==> config.mk <==
export PLATFORM = ihp-sg13g2
export DESIGN_NAME = mem_port_arbiter
export DESIGN_NICKNAME = d
export VERILOG_FILES = /design/src/rtl/mem_port_arbiter.sv
export SDC_FILE = /design/constraint.sdc
export NUM_CORES = 1
export LEC_CHECK = 0
export BUFFER_PORTS_ARGS = -buffer_cell sg13g2_buf_4
export CAP_MARGIN = 5
export CORE_ASPECT_RATIO = 1.4
export CORE_MARGIN = 22
export CORE_UTILIZATION = 54
export CTS_BUF_LIST = sg13g2_buf_8
export DETAILED_ROUTE_END_ITERATION = 10
export GPL_TIMING_DRIVEN = 0
export PLACE_DENSITY = 0.95
export SYNTH_ARGS = -nofsm -noshare
export SYNTH_HDL_FRONTEND = slang
export SYNTH_SLANG_ARGS = --single-unit
==> constraint.sdc <==
create_clock -name clk -period 1.8 [get_ports clk]
set_input_delay 0.36 -clock clk [delete_from_list [all_inputs] [get_ports clk]]
set_output_delay 0.36 -clock clk [all_outputs]
set_load 0.02 [all_outputs]
==> src/rtl/mem_port_arbiter.sv <==
// Arbitrates one shared memory port between the IF and DM requesters.
// Optional round-robin conflict resolution is enabled by defining MEM_ARB_RR_EN.
module mem_port_arbiter #(
  parameter int unsigned ADDR_W = 32,
  parameter int unsigned DATA_W = 32
) (
  input  logic              clk,
  input  logic              rst,
  input  logic              if_req_i,
  input  logic [ADDR_W-1:0] if_addr_i,
  output logic [DATA_W-1:0] if_rdata_o,
  output logic              if_ready_o,
  input  logic              flush_i,
  input  logic              dm_req_i,
  input  logic              dm_we_i,
  input  logic [ADDR_W-1:0] dm_addr_i,
  input  logic [DATA_W-1:0] dm_wdata_i,
  output logic [DATA_W-1:0] dm_rdata_o,
  output logic              dm_ready_o,
  output logic              mem_req_o,
  output logic              mem_we_o,
  output logic [ADDR_W-1:0] mem_addr_o,
  output logic [DATA_W-1:0] mem_wdata_o,
  input  logic              mem_ack_i,
  input  logic [DATA_W-1:0] mem_rdata_i,
  output logic              stall_o,
  output logic [31:0]       stall_cnt_o
);

  localparam logic [1:0] IDLE    = 2'd0;
  localparam logic [1:0] BUSY_IF = 2'd1;
  localparam logic [1:0] BUSY_DM = 2'd2;
  localparam logic [1:0] DRAIN   = 2'd3;

  logic [1:0]        state_q, state_d;
  logic              last_grant_q, last_grant_d;  // 0: IF, 1: DM
  logic              mem_req_q, mem_req_d;
  logic              mem_we_q, mem_we_d;
  logic [ADDR_W-1:0] mem_addr_q, mem_addr_d;
  logic [DATA_W-1:0] mem_wdata_q, mem_wdata_d;
  logic              if_ready_q, if_ready_d;
  logic              dm_ready_q, dm_ready_d;
  logic [DATA_W-1:0] if_rdata_q, if_rdata_d;
  logic [DATA_W-1:0] dm_rdata_q, dm_rdata_d;
  logic [31:0]       stall_cnt_q, stall_cnt_d;

  logic if_elig;
  logic dm_elig;
  logic grant_dm;

  assign if_elig = if_req_i & ~flush_i;
  assign dm_elig = dm_req_i;

`ifdef MEM_ARB_RR_EN
  // On conflict, DM wins only if IF was granted last.
  assign grant_dm = dm_elig & (~if_elig | ~last_grant_q);
`else
  assign grant_dm = dm_elig;
`endif

  always_comb begin
    state_d      = state_q;
    last_grant_d = last_grant_q;
    mem_req_d    = mem_req_q;
    mem_we_d     = mem_we_q;
    mem_addr_d   = mem_addr_q;
    mem_wdata_d  = mem_wdata_q;
    if_rdata_d   = if_rdata_q;
    dm_rdata_d   = dm_rdata_q;
    if_ready_d   = 1'b0;
    dm_ready_d   = 1'b0;
    unique case (state_q)
      IDLE: begin
        if (grant_dm) begin
          mem_req_d    = 1'b1;
          mem_we_d     = dm_we_i;
          mem_addr_d   = dm_addr_i;
          mem_wdata_d  = dm_wdata_i;
          last_grant_d = 1'b1;
          state_d      = BUSY_DM;
        end else if (if_elig) begin
          mem_req_d    = 1'b1;
          mem_we_d     = 1'b0;
          mem_addr_d   = if_addr_i;
          last_grant_d = 1'b0;
          state_d      = BUSY_IF;
        end
      end
      BUSY_IF: begin
        if (mem_ack_i) begin
          mem_req_d = 1'b0;
          state_d   = IDLE;
          if (!flush_i) begin
            if_rdata_d = mem_rdata_i;
            if_ready_d = 1'b1;
          end
        end else if (flush_i) begin
          state_d = DRAIN;
        end
      end
      BUSY_DM: begin
        if (mem_ack_i) begin
          mem_req_d  = 1'b0;
          dm_rdata_d = mem_rdata_i;
          dm_ready_d = 1'b1;
          state_d    = IDLE;
        end
      end
      DRAIN: begin
        if (mem_ack_i) begin
          mem_req_d = 1'b0;
          state_d   = IDLE;
        end
      end
      default: state_d = IDLE;
    endcase
  end

  assign stall_o = (if_req_i & ~if_ready_q & ~flush_i) | (dm_req_i & ~dm_ready_q);

  always_comb begin
    stall_cnt_d = stall_cnt_q;
    if (stall_o && (stall_cnt_q != 32'hFFFF_FFFF)) begin
      stall_cnt_d = stall_cnt_q + 32'd1;
    end
  end

  always_ff @(posedge clk or negedge rst) begin
    if (!rst) begin
      state_q      <= IDLE;
      last_grant_q <= 1'b0;
      mem_req_q    <= 1'b0;
      mem_we_q     <= 1'b0;
      mem_addr_q   <= '0;
      mem_wdata_q  <= '0;
      if_ready_q   <= 1'b0;
      dm_ready_q   <= 1'b0;
      if_rdata_q   <= '0;
      dm_rdata_q   <= '0;
      stall_cnt_q  <= '0;
    end else begin
      state_q      <= state_d;
      last_grant_q <= last_grant_d;
      mem_req_q    <= mem_req_d;
      mem_we_q     <= mem_we_d;
      mem_addr_q   <= mem_addr_d;
      mem_wdata_q  <= mem_wdata_d;
      if_ready_q   <= if_ready_d;
      dm_ready_q   <= dm_ready_d;
      if_rdata_q   <= if_rdata_d;
      dm_rdata_q   <= dm_rdata_d;
      stall_cnt_q  <= stall_cnt_d;
    end
  end

  assign mem_req_o   = mem_req_q;
  assign mem_we_o    = mem_we_q;
  assign mem_addr_o  = mem_addr_q;
  assign mem_wdata_o = mem_wdata_q;
  assign if_ready_o  = if_ready_q;
  assign dm_ready_o  = dm_ready_q;
  assign if_rdata_o  = if_rdata_q;
  assign dm_rdata_o  = dm_rdata_q;
  assign stall_cnt_o = stall_cnt_q;

endmodule

# [Word-level counts from Yosys, hierarchy flattened]
# Cells that the tools add are included.
[totals] regBits=166 input_bits=135 out_inout_bits=165 word_cells=57
[classes] n_addsub=1 eq_ne=8 mux=19 bitwise_logic=8 n_reduce_logical=11
[op_table] op="$mux 32" count=2
[op_table] op="$add 32x1->32 const B" count=1
[op_table] op="$ne 32x32->1 const B" count=1
[op_table] op="$mux 1" count=10
[op_table] op="$mux 2" count=5
[op_table] op="$reduce_and 2->1" count=4
[op_table] op="$ne 3x3->1 const B" count=2
[op_table] op="$pmux 2 s3" count=1
[op_table] op="$reduce_and 3->1" count=2
[op_table] op="$and 1x1->1" count=4
[op_table] op="$eq 2x2->1 const B" count=2
[op_table] op="$ne 2x1->1 const B" count=2
[op_table] op="$not 1->1" count=3
[op_table] op="$reduce_or 3->1" count=1
[op_table] op="$eq 2x1->1 const B" count=1
[op_table] op="$logic_not 2->1" count=1
[op_table] op="$pmux 1 s2" count=1
[op_table] op="$reduce_bool 2->1" count=1
[op_table] op="$reduce_or 2->1" count=1
[op_table] op="$logic_and 1x1->1" count=1
[op_table] op="$or 1x1->1" count=1

# [Logic depth before layout (Yosys ltp)]
# Gate-level depths: netlist of the first run.
[depth] ltp_word=5 mapped_depth=8 depth_no_buf=6

# [Least setup slack after synthesis of the first run]
# No wires, ideal clock.
[synth_path] path_type="input to register" from="in if_req_i" to="reg stall_cnt_q[18] (netlist: stall_cnt_o[18])" setup_time_ns=0.125 arrival_time_ns=1.182 required_ns=1.675 setup_slack_ns=0.493 stages=8 path_buffers=2 path_cell_list="nor2b_1 -> a22oi_1 -> buf_2 -> inv_2 -> nand3_1 -> buf_2 -> nor4_1 -> xor2_1"
[synth_via] elab_chain_cells=4
[synth_rtl] element="start: declaration" line_no="9" rtl="input logic if_req_i,"
[synth_rtl] element="$and 1x1->1 (2 in series)" line_no="119" rtl="assign stall_o = (if_req_i & ~if_ready_q & ~flush_i) | (dm_req_i & ~dm_ready_q);"
[synth_rtl] element="$or 1x1->1" line_no="119"
[synth_rtl] element="net stall_o" line_no="26" rtl="output logic stall_o,"
[synth_rtl] element="$logic_and 1x1->1" line_no="123" rtl="if (stall_o && (stall_cnt_q != 32'hFFFF_FFFF)) begin"
[synth_rtl] element="end signal: assignment" line_no="152" rtl="stall_cnt_q <= stall_cnt_d;"
[synth_rtl] element="end: declaration" line_no="45" rtl="logic [31:0] stall_cnt_q, stall_cnt_d;"
# The timed path passes the listed nets, and every way through them passes these cells.
# A chain may end at the register's enable or synchronous reset.

# [Final worst setup path of the first run]
[layout_path] from="reg state_q[1]" to="reg mem_addr_q[19] (netlist: mem_addr_o[19])"
[layout_via] elab_chain_cells=2
[layout_rtl] element="start: declaration" line_no="35" rtl="logic [1:0] state_q, state_d;"
[layout_rtl] element="start signal: assignment" line_no="142" rtl="state_q <= state_d;"
[layout_rtl] element="$logic_not 2->1"
[layout_rtl] element="$reduce_and 2->1 (no source line)"
[layout_rtl] element="end signal: assignment" line_no="146" rtl="mem_addr_q <= mem_addr_d;"
[layout_rtl] element="end: declaration" line_no="39" rtl="logic [ADDR_W-1:0] mem_addr_q, mem_addr_d;"
# No other way between the ends.

==> results of run 1 <==
## routing by layer
| layer | vias to the layer above | global-route usage (%) | part of all wire (%) |
|---|---|---|---|
| Metal3 | 249 | 17.6 | 39 |
| Metal5 | - | 0 | 0.052 |
| Metal4 | 4 | 0.914 | 5.2 |
| Metal2 | 3016 | 35.7 | 55 |
| Metal1 | 2928 | - | - |
## through the flow
stage | total power [W] | hold WS, ns | utilization [%] | area (um^2)
after detailed placement | 0.0105 | 0.280 | 75.9 | 17400
after global routing | 0.0141 | 0.218 | 81.1 | 18600
after CTS | 0.0137 | 0.222 | 81.1 | 18600
after floorplan | 0.00838 | 0.315 | - | 12700
final | 0.0137 | 0.234 | 81.1 | 18600
after global placement | 0.0103 | 0.275 | 74.2 | 17000
## cells by family after synthesis
| logic type | after synthesis |
|---|---|
| buffers and inverters | 56 |
| AO/OA/AOI/OAI | 85 |
| AND/OR/NAND/NOR | 150 |
| XOR/XNOR | 15 |
| flip-flops | 166 |
| multiplexers | 99 |
## registers in the layout, summed over array words and instances (netlist names)
register and cells:
dm_rdata_o 32, if_rdata_o 32, mem_addr_o 32, mem_wdata_o 32
stall_cnt_o 32, state_q 2, dm_ready_o 1, if_ready_o 1
mem_req_o 1, mem_we_o 1
## report_power, final
part	internal, W	switching (W)	total [W]
clock network	0.00200	0.00112	0.00312
logic	0.00181	0.00171	0.00351
registers	0.00654	0.000536	0.00707
total	0.0103	0.00337	0.0137
## synth_stat cells, drive strengths merged
cell type	number
buf	36
o21ai	37
nand4	11
nor2	14
dfrbpq	166
inv	20
nand2b	3
nor2b	34
nand2	44
a21oi	43
mux2	99
nor4	5
and3	1
and4	2
nor3	13
xor2	9
a22oi	5
xnor2	6
and2	6
nand3	14
or2	2
or4	1
## final timing paths
kind                                    to  startpoint
max                         mem_addr_o[19]  state_q[1]
max in group asynchronous   if_rdata_o[10]         rst
min                             state_q[0]   mem_ack_i
min in group asynchronous  stall_cnt_o[29]         rst
min reg2reg                      mem_req_o   mem_req_o
max reg2reg                 mem_addr_o[19]  state_q[1]
## critical path, cell delays in order, from the launching register on
cell and delay [ns]:
dfrbpq_1 0.23, nor2_1 0.09, o21ai_1 0.08, buf_1 0.13
buf_1 0.14, buf_1 0.22, buf_1 0.16, buf_1 0.21
nand2_1 0.10, o21ai_1 0.08
## layout by cell type, fill, tap and decap left out
cell / instances
a22oi_1: 5
nor4_2: 1
xor2_1: 9
xnor2_1: 6
inv_2: 1
o21ai_1: 37
buf_8: 49
nor2b_1: 34
nor4_1: 4
dfrbpq_1: 166
buf_2: 6
and2_1: 6
buf_1: 84
nand4_1: 11
and4_1: 2
a21oi_2: 1
and3_1: 1
nand2b_1: 3
nor2_2: 3
inv_1: 25
a21oi_1: 42
nor2_1: 11
or4_1: 1
buf_4: 299
nor3_1: 8
nand2_1: 44
nor3_2: 5
or2_1: 2
nand3_1: 14
mux2_1: 99
## cell type report
class                           count  area, um^2
Fill cell                         768        4340
Multi-Input combinational cell    349        4160
Clock inverter                      6        32.7
Buffer                             36         279
Clock buffer                       49        1160
Timing Repair Buffer              353        4720
Sequential cell                   166        8130
Inverter                           20         111
==> qor.yml, run 1 <==
global_routing:
  grt_overflow: 0
  grt_pass1_wl_um: 54600
  grt_max_degree: 17
  grtUsageTotal_pct: 12.9
  grt_pass1_vias: 6225
  antenna_found_initial: 0
worst_setup_path:
  cp-start-kind: "flop"
  rr_worst_depth: 9
  cp.arrival_ns: 1.74
  required_ns: 1.95
  critPathKind: "flop to flop"
  cp_max_fo: 8
  endpoint_kind: "flop"
  r2r_slack_ns: 0.21
yosys:
  synth.cell_area_um2: 12700
  synth_compound_area_share_pct: 6.19
  avgSynthCellArea_um2: 22.2
  netlist_instances: 571
  yosysUniqueCellTypes: 29
  syn_nets: 706
  synth_comb_area_leader: "multiplexers"
  muxShareOfSynthArea_pct: 14.2
  ys_ff_latch: 166
  yosysSeqAreaShare_pct: 64.1
  yosys_warnings: 1
  synth_xor_area_share_pct: 1.72
  synth_simple_gate_area_share_pct: 10.7
  yosys.area.top_type_share_pct: 64.1
  ys_top_cells_by_area: "dfrbpq_1 64%, mux2_1 14%, a21oi_1 3.0%"
  yosysTopAreaCell: "dfrbpq_1"
layout:
  drive_gt1_share_pct: 37.3
  area_growth_pct: 46.6
  layoutNonFillerInstCount: 979
  layout.nets: 1110
  n_antenna_cell: 0
detailed_routing:
  num_vias: 6197
  via_per_inst: 6.33
  first_iter_violations: 411
  wl_metal4_um: 2010
  drtAntennaViolNets: 0
  route.detailed.drc: 0
  wl_metal2_um: 21100
  firstDrtPassIters: 5
  wl_metal3_um: 15100
  routed_wl_um: 38300
  wire_per_inst_um: 39.1
floorplanning:
  io_pins: 300
  die_h_um: 225
  row_count: 47
  dieArea_um2: 39100
  die_width_um: 174
  nWellTaps: 0
  initial_core_util_pct: 55.3
  fp.coreArea_um2: 22900
timing:
  final.period_utilization_pct: 88.2
  setup_ws_ns: 0.212
  setup-violations-final: 0
  slew_viol_final: 0
  period_needed_ns: 1.59
  fin_tns_setup_ns: 0
  rsz0062_at_grt: "false"
  fmax_ghz: 0.630
  tightest_slew_ns: 0.298
  finalHoldViolCount: 0
  fin_skew_ns: 0.00496
  drv_fanout: 1
  max-slew-margin-rel_pct: 88.1
placed_design:
  portBuffers: 298
  dp_cells: 924
  dp_slack_ns: 0.000118
  hpwl_um: 29000
  place.gp.congestion: 0.629
clock_tree:
  cts_sinks: 166
  path_clk_slew_ns: 0.03
  postCtsSetupBuffers: 0
  cts_root_buf: "buf_8"
  hold_buffers: 0
  cts_buffers: 49
  clock_latency_ns: 0.30
  clockBufferDepth: 3
  post_cts_resized: 0
  htreeDepth: 5
  cts_tree: "built"
outcome:
  violations: "max-fanout violations"
  outcome: "complete, but fails checks"
power_and_ir_drop:
  ir_drop_mv: 9.99
  p_per_area_nw_per_um2: 737
  p_leak_nw: 471
worst_hold_path:
  min_path_cells: 2
  hold_path.class: "input port to flop"
job:
  cap_viol_max_count: 0
Power figures use the tool's default switching activity.
==> run 2, diff against run 1 <==
--- a/config.mk
+++ b/config.mk
@@ -14,6 +14,7 @@
 export DETAILED_ROUTE_END_ITERATION = 10
 export GPL_TIMING_DRIVEN = 0
 export PLACE_DENSITY = 0.95
+export REMOVE_ABC_BUFFERS = 1
 export SYNTH_ARGS = -nofsm -noshare
 export SYNTH_HDL_FRONTEND = slang
 export SYNTH_SLANG_ARGS = --single-unit
==> run 2 against run 1 <==
  * The flow still finishes with violations (max-fanout violations)
  * Register-to-register slack got worse by 0.04 ns
  * Clock skew up 0.0028 ns
  * Routed wire length shrank 6.9%
  * Hold slack better by 0.0030 ns
  * Flip-flop and latch count is the same
  * Sequential power is essentially flat
  * Clock-buffer cell count unchanged
  * Sequential share of layout area rose by 0.30 points
  * Die area stayed put
  * Design area is 0.68% lower
  * Critical path type is now input port to flop
==> qor.yml, run 2 (synthesis results as in run 1) <==
outcome:
  outcome: "complete, but fails checks"
  violations: "max-fanout violations"
worst_setup_path:
  crit_top_cell: "buf_1"
  rr_worst_depth: 6
  r2r_slack_ns: 0.17
  cpPeakStageDelay_ns: 0.26
  required_ns: 1.96
  crit-reg2reg-launch: "stall_cnt_o[5]"
  critPathKind: "input port to flop"
  cp.arrival_ns: 1.86
  r2r-end: "stall_cnt_o[29]"
  path_cells: "buf_4 -> buf_1 -> a22oi_1 -> inv_2 -> buf_1 -> nand4_1 -> buf_1 -> nor3_2 -> xor2_1"
  cpMaxStageDelayCell: "a22oi_1"
  cp_max_fo: 8
  endpoint_kind: "flop"
  cp-start-kind: "input port"
placed_design:
  dpl_cell_area_um2: 17300
  place.gp.congestion: 0.611
  portBuffers: 299
  hpwl_um: 27600
  dp_slack_ns: -0.119
global_routing:
  grt_pass1_vias: 6143
  grt_max_degree: 17
  antenna_found_initial: 0
  grt_pass1_wl_um: 51900
  grt_overflow: 0
  grtUsageTotal_pct: 12.2
layout:
  final_cell_mix: "299 x buf_4, 166 x dfrbpq_1, 99 x mux2_1, 74 x buf_1, 49 x buf_8"
  layout.nets: 1094
  final_area_um2: 18500
  mostFrequentLayoutCell: "buf_4"
  drive_gt1_share_pct: 37.3
  n_antenna_cell: 0
  area_growth_pct: 45.6
  fill_cells: 765
floorplanning:
  fp.coreArea_um2: 22900
  nWellTaps: 0
  die_width_um: 174
  die_h_um: 225
  io_pins: 300
  row_count: 47
  dieArea_um2: 39100
  initial_core_util_pct: 55.3
timing:
  tightest_slew_ns: 0.468
  final.period_utilization_pct: 94.5
  drv_fanout: 1
  max-slew-margin-rel_pct: 81.3
  setup-violations-final: 0
  rsz0062_at_grt: "false"
  fmax_ghz: 0.588
  period_needed_ns: 1.70
  slew_viol_final: 0
  finalHoldViolCount: 0
  fin_skew_ns: 0.00773
  setup_ws_ns: 0.0997
detailed_routing:
  routed_wl_um: 35700
  via_per_inst: 6.22
  first_iter_violations: 365
  num_vias: 5994
  route.detailed.drc: 0
  wire_per_inst_um: 37.0
  drtAntennaViolNets: 0
  firstDrtPassIters: 4
clock_tree:
  cts_buffers: 49
  cts_root_buf: "buf_8"
  path_clk_slew_ns: 0.03
  htreeDepth: 5
  clockBufferDepth: 3
  cts_tree: "built"
  post_cts_resized: 0
  cts_sinks: 166
  clock_latency_ns: 0.30
job:
  cap_viol_max_count: 0
worst_hold_path:
  hold_end: "state_q[0]"
  min_from: "mem_ack_i"
  hold_path.class: "input port to flop"
  min_path_cells: 2
power_and_ir_drop:
  seqPwrFrac_pct: 51.8
  ir_drop_mv: 28.6
  combPwrFrac_pct: 25.3
  swShare_pct: 23.8
  p_leak_nw: 480
  clkPwrFrac_pct: 22.9
  p_per_area_nw_per_um2: 735
  switchingPower_w: 0.00324
  p_int_w: 0.0103
run 2: power groups by stage:
stage / clock (W) / sequential, W / combinational [W]
2_1_floorplan: 0 / 0.00758 / 0.000814
6_report: 0.00311 / 0.00704 / 0.00343
3_3_place_gp: 0 / 0.00700 / 0.00336
5_1_grt: 0.00328 / 0.00714 / 0.00362
4_1_cts: 0.00311 / 0.00704 / 0.00346
3_5_place_dp: 0 / 0.00704 / 0.00344
run 2: how the worst max path moves through the flow:
stage,startpoint,slack (ns),to
after floorplan,mem_ack_i,-1.16,if_rdata_o[0]
after global placement,mem_ack_i,-2.35,if_rdata_o[4]
after detailed placement,dm_req_i,-0.12,stall_cnt_o[31]
after CTS,dm_req_i,0.14,stall_cnt_o[28]
after global routing,dm_req_i,0.04,stall_cnt_o[28]
final,dm_req_i,0.1,stall_cnt_o[29]
run 2: area by class of cell:
class	count	area, um^2	share of cell area [%]
sequential	166	8130	44.0
timing repair buffer	373	4880	26.4
multi-input combinational	349	4160	22.5
inverter	20	111	0.599
clock inverter	6	32.7	0.177
clock buffer	49	1160	6.26
run 2: what timing repair did:
item,in CTS,in global routing
setup endpoints to repair,0,2
hold buffers,0,0
setup buffers,0,2
run 2: critical path, delay by kind of cell:
family | cells | cell delay, ns
simple gates | 2 | 0.34
buf+inv | 5 | 0.74
compound gates | 1 | 0.26
xor+xnor | 1 | 0.15
run 2: layer usage:
metal,global-route usage (%),vias up,wire [um]
Metal1,-,2910,-
Metal5,0,-,0
Metal3,17.0,206,14500
Metal2,33.3,2878,19500
Metal4,0.648,0,1610
run 2: per-stage QoR:
step           std cells  power [W]  hold WS, ns  setup TNS [ns]  util (%)
2_1_floorplan        535    0.00839        0.315          -59.86         -
3_3_place_gp         834     0.0104        0.274         -165.19      73.0
6_report             963     0.0136        0.236               0      80.5
5_1_grt              963     0.0140        0.226               0      80.5
4_1_cts              961     0.0136        0.226               0      80.5
3_5_place_dp         906     0.0105        0.278          -0.641      75.3
==> run 3, diff against run 2 <==
--- a/config.mk
+++ b/config.mk
@@ -9,7 +9,7 @@
 export CAP_MARGIN = 5
 export CORE_ASPECT_RATIO = 1.4
 export CORE_MARGIN = 22
-export CORE_UTILIZATION = 54
+export CORE_UTILIZATION = 51
 export CTS_BUF_LIST = sg13g2_buf_8
 export DETAILED_ROUTE_END_ITERATION = 10
 export GPL_TIMING_DRIVEN = 0
==> constraint.sdc (replaced) <==
create_clock -name clk -period 1.6 [get_ports clk]
set_input_delay 0.32 -clock clk [delete_from_list [all_inputs] [get_ports clk]]
set_output_delay 0.32 -clock clk [all_outputs]
set_load 0.02 [all_outputs]
==> run 3 against run 2 <==
  * Design area rose by 0.12%
  * Critical endpoint is now stall_cnt_o[28]
  * Clock power rose by 12%
  * Total power rose by 12%
  * Core utilization fell by 5.4 points
  * Via count fell by 3.3%
  * Die area rose by 4.5%
  * The flow still finishes with violations (max-fanout violations)
==> qor.yml, run 3 (synthesis results as in run 1) <==
detailed_routing:
  routed_wl_um: 33800
  wire_per_inst_um: 35.1
  firstDrtPassIters: 4
  via_per_inst: 6.01
  first_iter_violations: 335
  drtAntennaViolNets: 0
  route.detailed.drc: 0
  num_vias: 5797
global_routing:
  grt_max_degree: 17
  grtUsageTotal_pct: 11.0
  use_metal3_pct: 15.4
  metal2_usage_pct: 29.7
  grt_pass1_wl_um: 49300
  antenna_found_initial: 0
  grtUsagemetal4_pct: 0.499
  grt_overflow: 0
  busiest_layer: "Metal2"
  grt_pass1_vias: 6033
timing:
  max-slew-margin-rel_pct: 87.5
  period_needed_ns: 1.53
  holdWs_ns: 0.197
  fin_skew_ns: 0.00489
  final.period_utilization_pct: 95.8
  slew_viol_final: 0
  fmax_ghz: 0.653
  tightest_slew_ns: 0.313
  finalHoldViolCount: 0
  drv_fanout: 1
  fin_tns_setup_ns: 0
  setup-violations-final: 0
clock_tree:
  cts_root_buf: "buf_8"
  path_clk_slew_ns: 0.03
  cts_sinks: 166
  cts_buffers: 49
  cts_tree: "built"
  hold_buffers: 0
  htreeDepth: 5
  clockBufferDepth: 3
  clock_latency_ns: 0.30
floorplanning:
  dieArea_um2: 40900
  die_width_um: 177
  initial_core_util_pct: 51.5
  fp.coreArea_um2: 24600
  nWellTaps: 0
  row_count: 49
  die_h_um: 231
  io_pins: 300
power_and_ir_drop:
  p_per_area_nw_per_um2: 824
  p_leak_nw: 579
  finalPower_w: 0.0152
  ir_drop_mv: 18.9
worst_hold_path:
  hold_path.class: "input port to flop"
  min_path_cells: 2
  min_from: "mem_ack_i"
  hold_end: "state_q[0]"
worst_setup_path:
  crit-reg2reg-launch: "stall_cnt_o[15]"
  cp.arrival_ns: 1.69
  cpMaxStageDelayCell: "nand3_1"
  rr_worst_depth: 6
  r2r-end: "stall_cnt_o[28]"
  critPathKind: "flop to flop"
  endpoint_kind: "flop"
  cp-start-kind: "flop"
  cp-startpoint: "stall_cnt_o[15]"
  cpPeakStageDelay_ns: 0.30
  path_cells: "nand3_1 -> nor3_1 -> nand4_1 -> buf_2 -> nor3_2 -> xor2_1"
  required_ns: 1.76
  crit_family: "simple AND/OR/NAND/NOR gates"
  r2r_slack_ns: 0.07
  critPathBufInv: 1
  cp_max_fo: 8
layout:
  layout.nets: 1095
  area_growth_pct: 45.8
  drive_gt1_share_pct: 37.8
  n_antenna_cell: 0
  fill_cells: 910
  post-route-util_pct: 75.1
  final_cell_mix: "300 x buf_4, 166 x dfrbpq_1, 99 x mux2_1, 70 x buf_1, 49 x buf_8"
  mostFrequentLayoutCell: "buf_4"
outcome:
  violations: "max-fanout violations"
  outcome: "complete, but fails checks"
placed_design:
  place.gp.congestion: 0.590
  portBuffers: 299
  hpwl_um: 27000
job:
  cap_viol_max_count: 0
==> run 3: how the worst max path moves through the flow <==
| stage | depth (start not counted) | slack [ns] | end |
|---|---|---|---|
| detailed placement | 10 | -0.40 | stall_cnt_o[28] |
| finish | 6 | 0.07 | stall_cnt_o[28] |
| CTS | 7 | 0.01 | stall_o |
| global placement | 4 | -2.55 | if_rdata_o[7] |
| floorplan | 3 | -1.32 | if_rdata_o[0] |
| global route | 6 | -0.02 | stall_cnt_o[28] |
==> run 3: final cells by class <==
| type | instances | area [um^2] | share of cell area [%] |
|---|---|---|---|
| Inverter | 20 | 111 | 0.599 |
| Clock buffer | 49 | 1160 | 6.25 |
| Multi-Input combinational cell | 349 | 4160 | 22.5 |
| Sequential cell | 166 | 8130 | 44.0 |
| Clock inverter | 6 | 32.7 | 0.177 |
| Timing Repair Buffer | 374 | 4900 | 26.5 |
==> run 3: report_power, final <==
group          internal (W)  switching (W)
combinational       0.00202        0.00181
clock               0.00225        0.00123
sequential          0.00735       0.000560
total                0.0116        0.00360
==> run 3: what timing repair did <==
item                                    4_1_cts  5_1_grt
setup buffers                                 1        2
gates resized for setup                       1        3
pin swaps                                     1        1
endpoints found under the setup margin        9       23
==> run 3: stage by stage <==
| step | cell area, um^2 | setup WS [ns] | std cells |
|---|---|---|---|
| 2_1_floorplan | 12400 | -1.32 | 535 |
| 3_3_place_gp | 16700 | -2.55 | 834 |
| 3_5_place_dp | 17300 | -0.397 | 906 |
| 4_1_cts | 18500 | 0.0116 | 962 |
| 5_1_grt | 18500 | -0.0177 | 964 |
| 6_report | 18500 | 0.0676 | 964 |
==> run 3: routing by layer <==
layer,wire (um),share of wire (%)
Metal2,18900,56
Metal3,13600,40
Metal4,1300,3.8
Metal5,0,0
==> run 3: worst register-to-register path, stage by stage (launching register included) <==
cell and delay, ns:
dfrbpq_1 0.23, nand3_1 0.30, nor3_1 0.19, nand4_1 0.21, buf_2 0.18, nor3_2 0.14, xor2_1 0.15
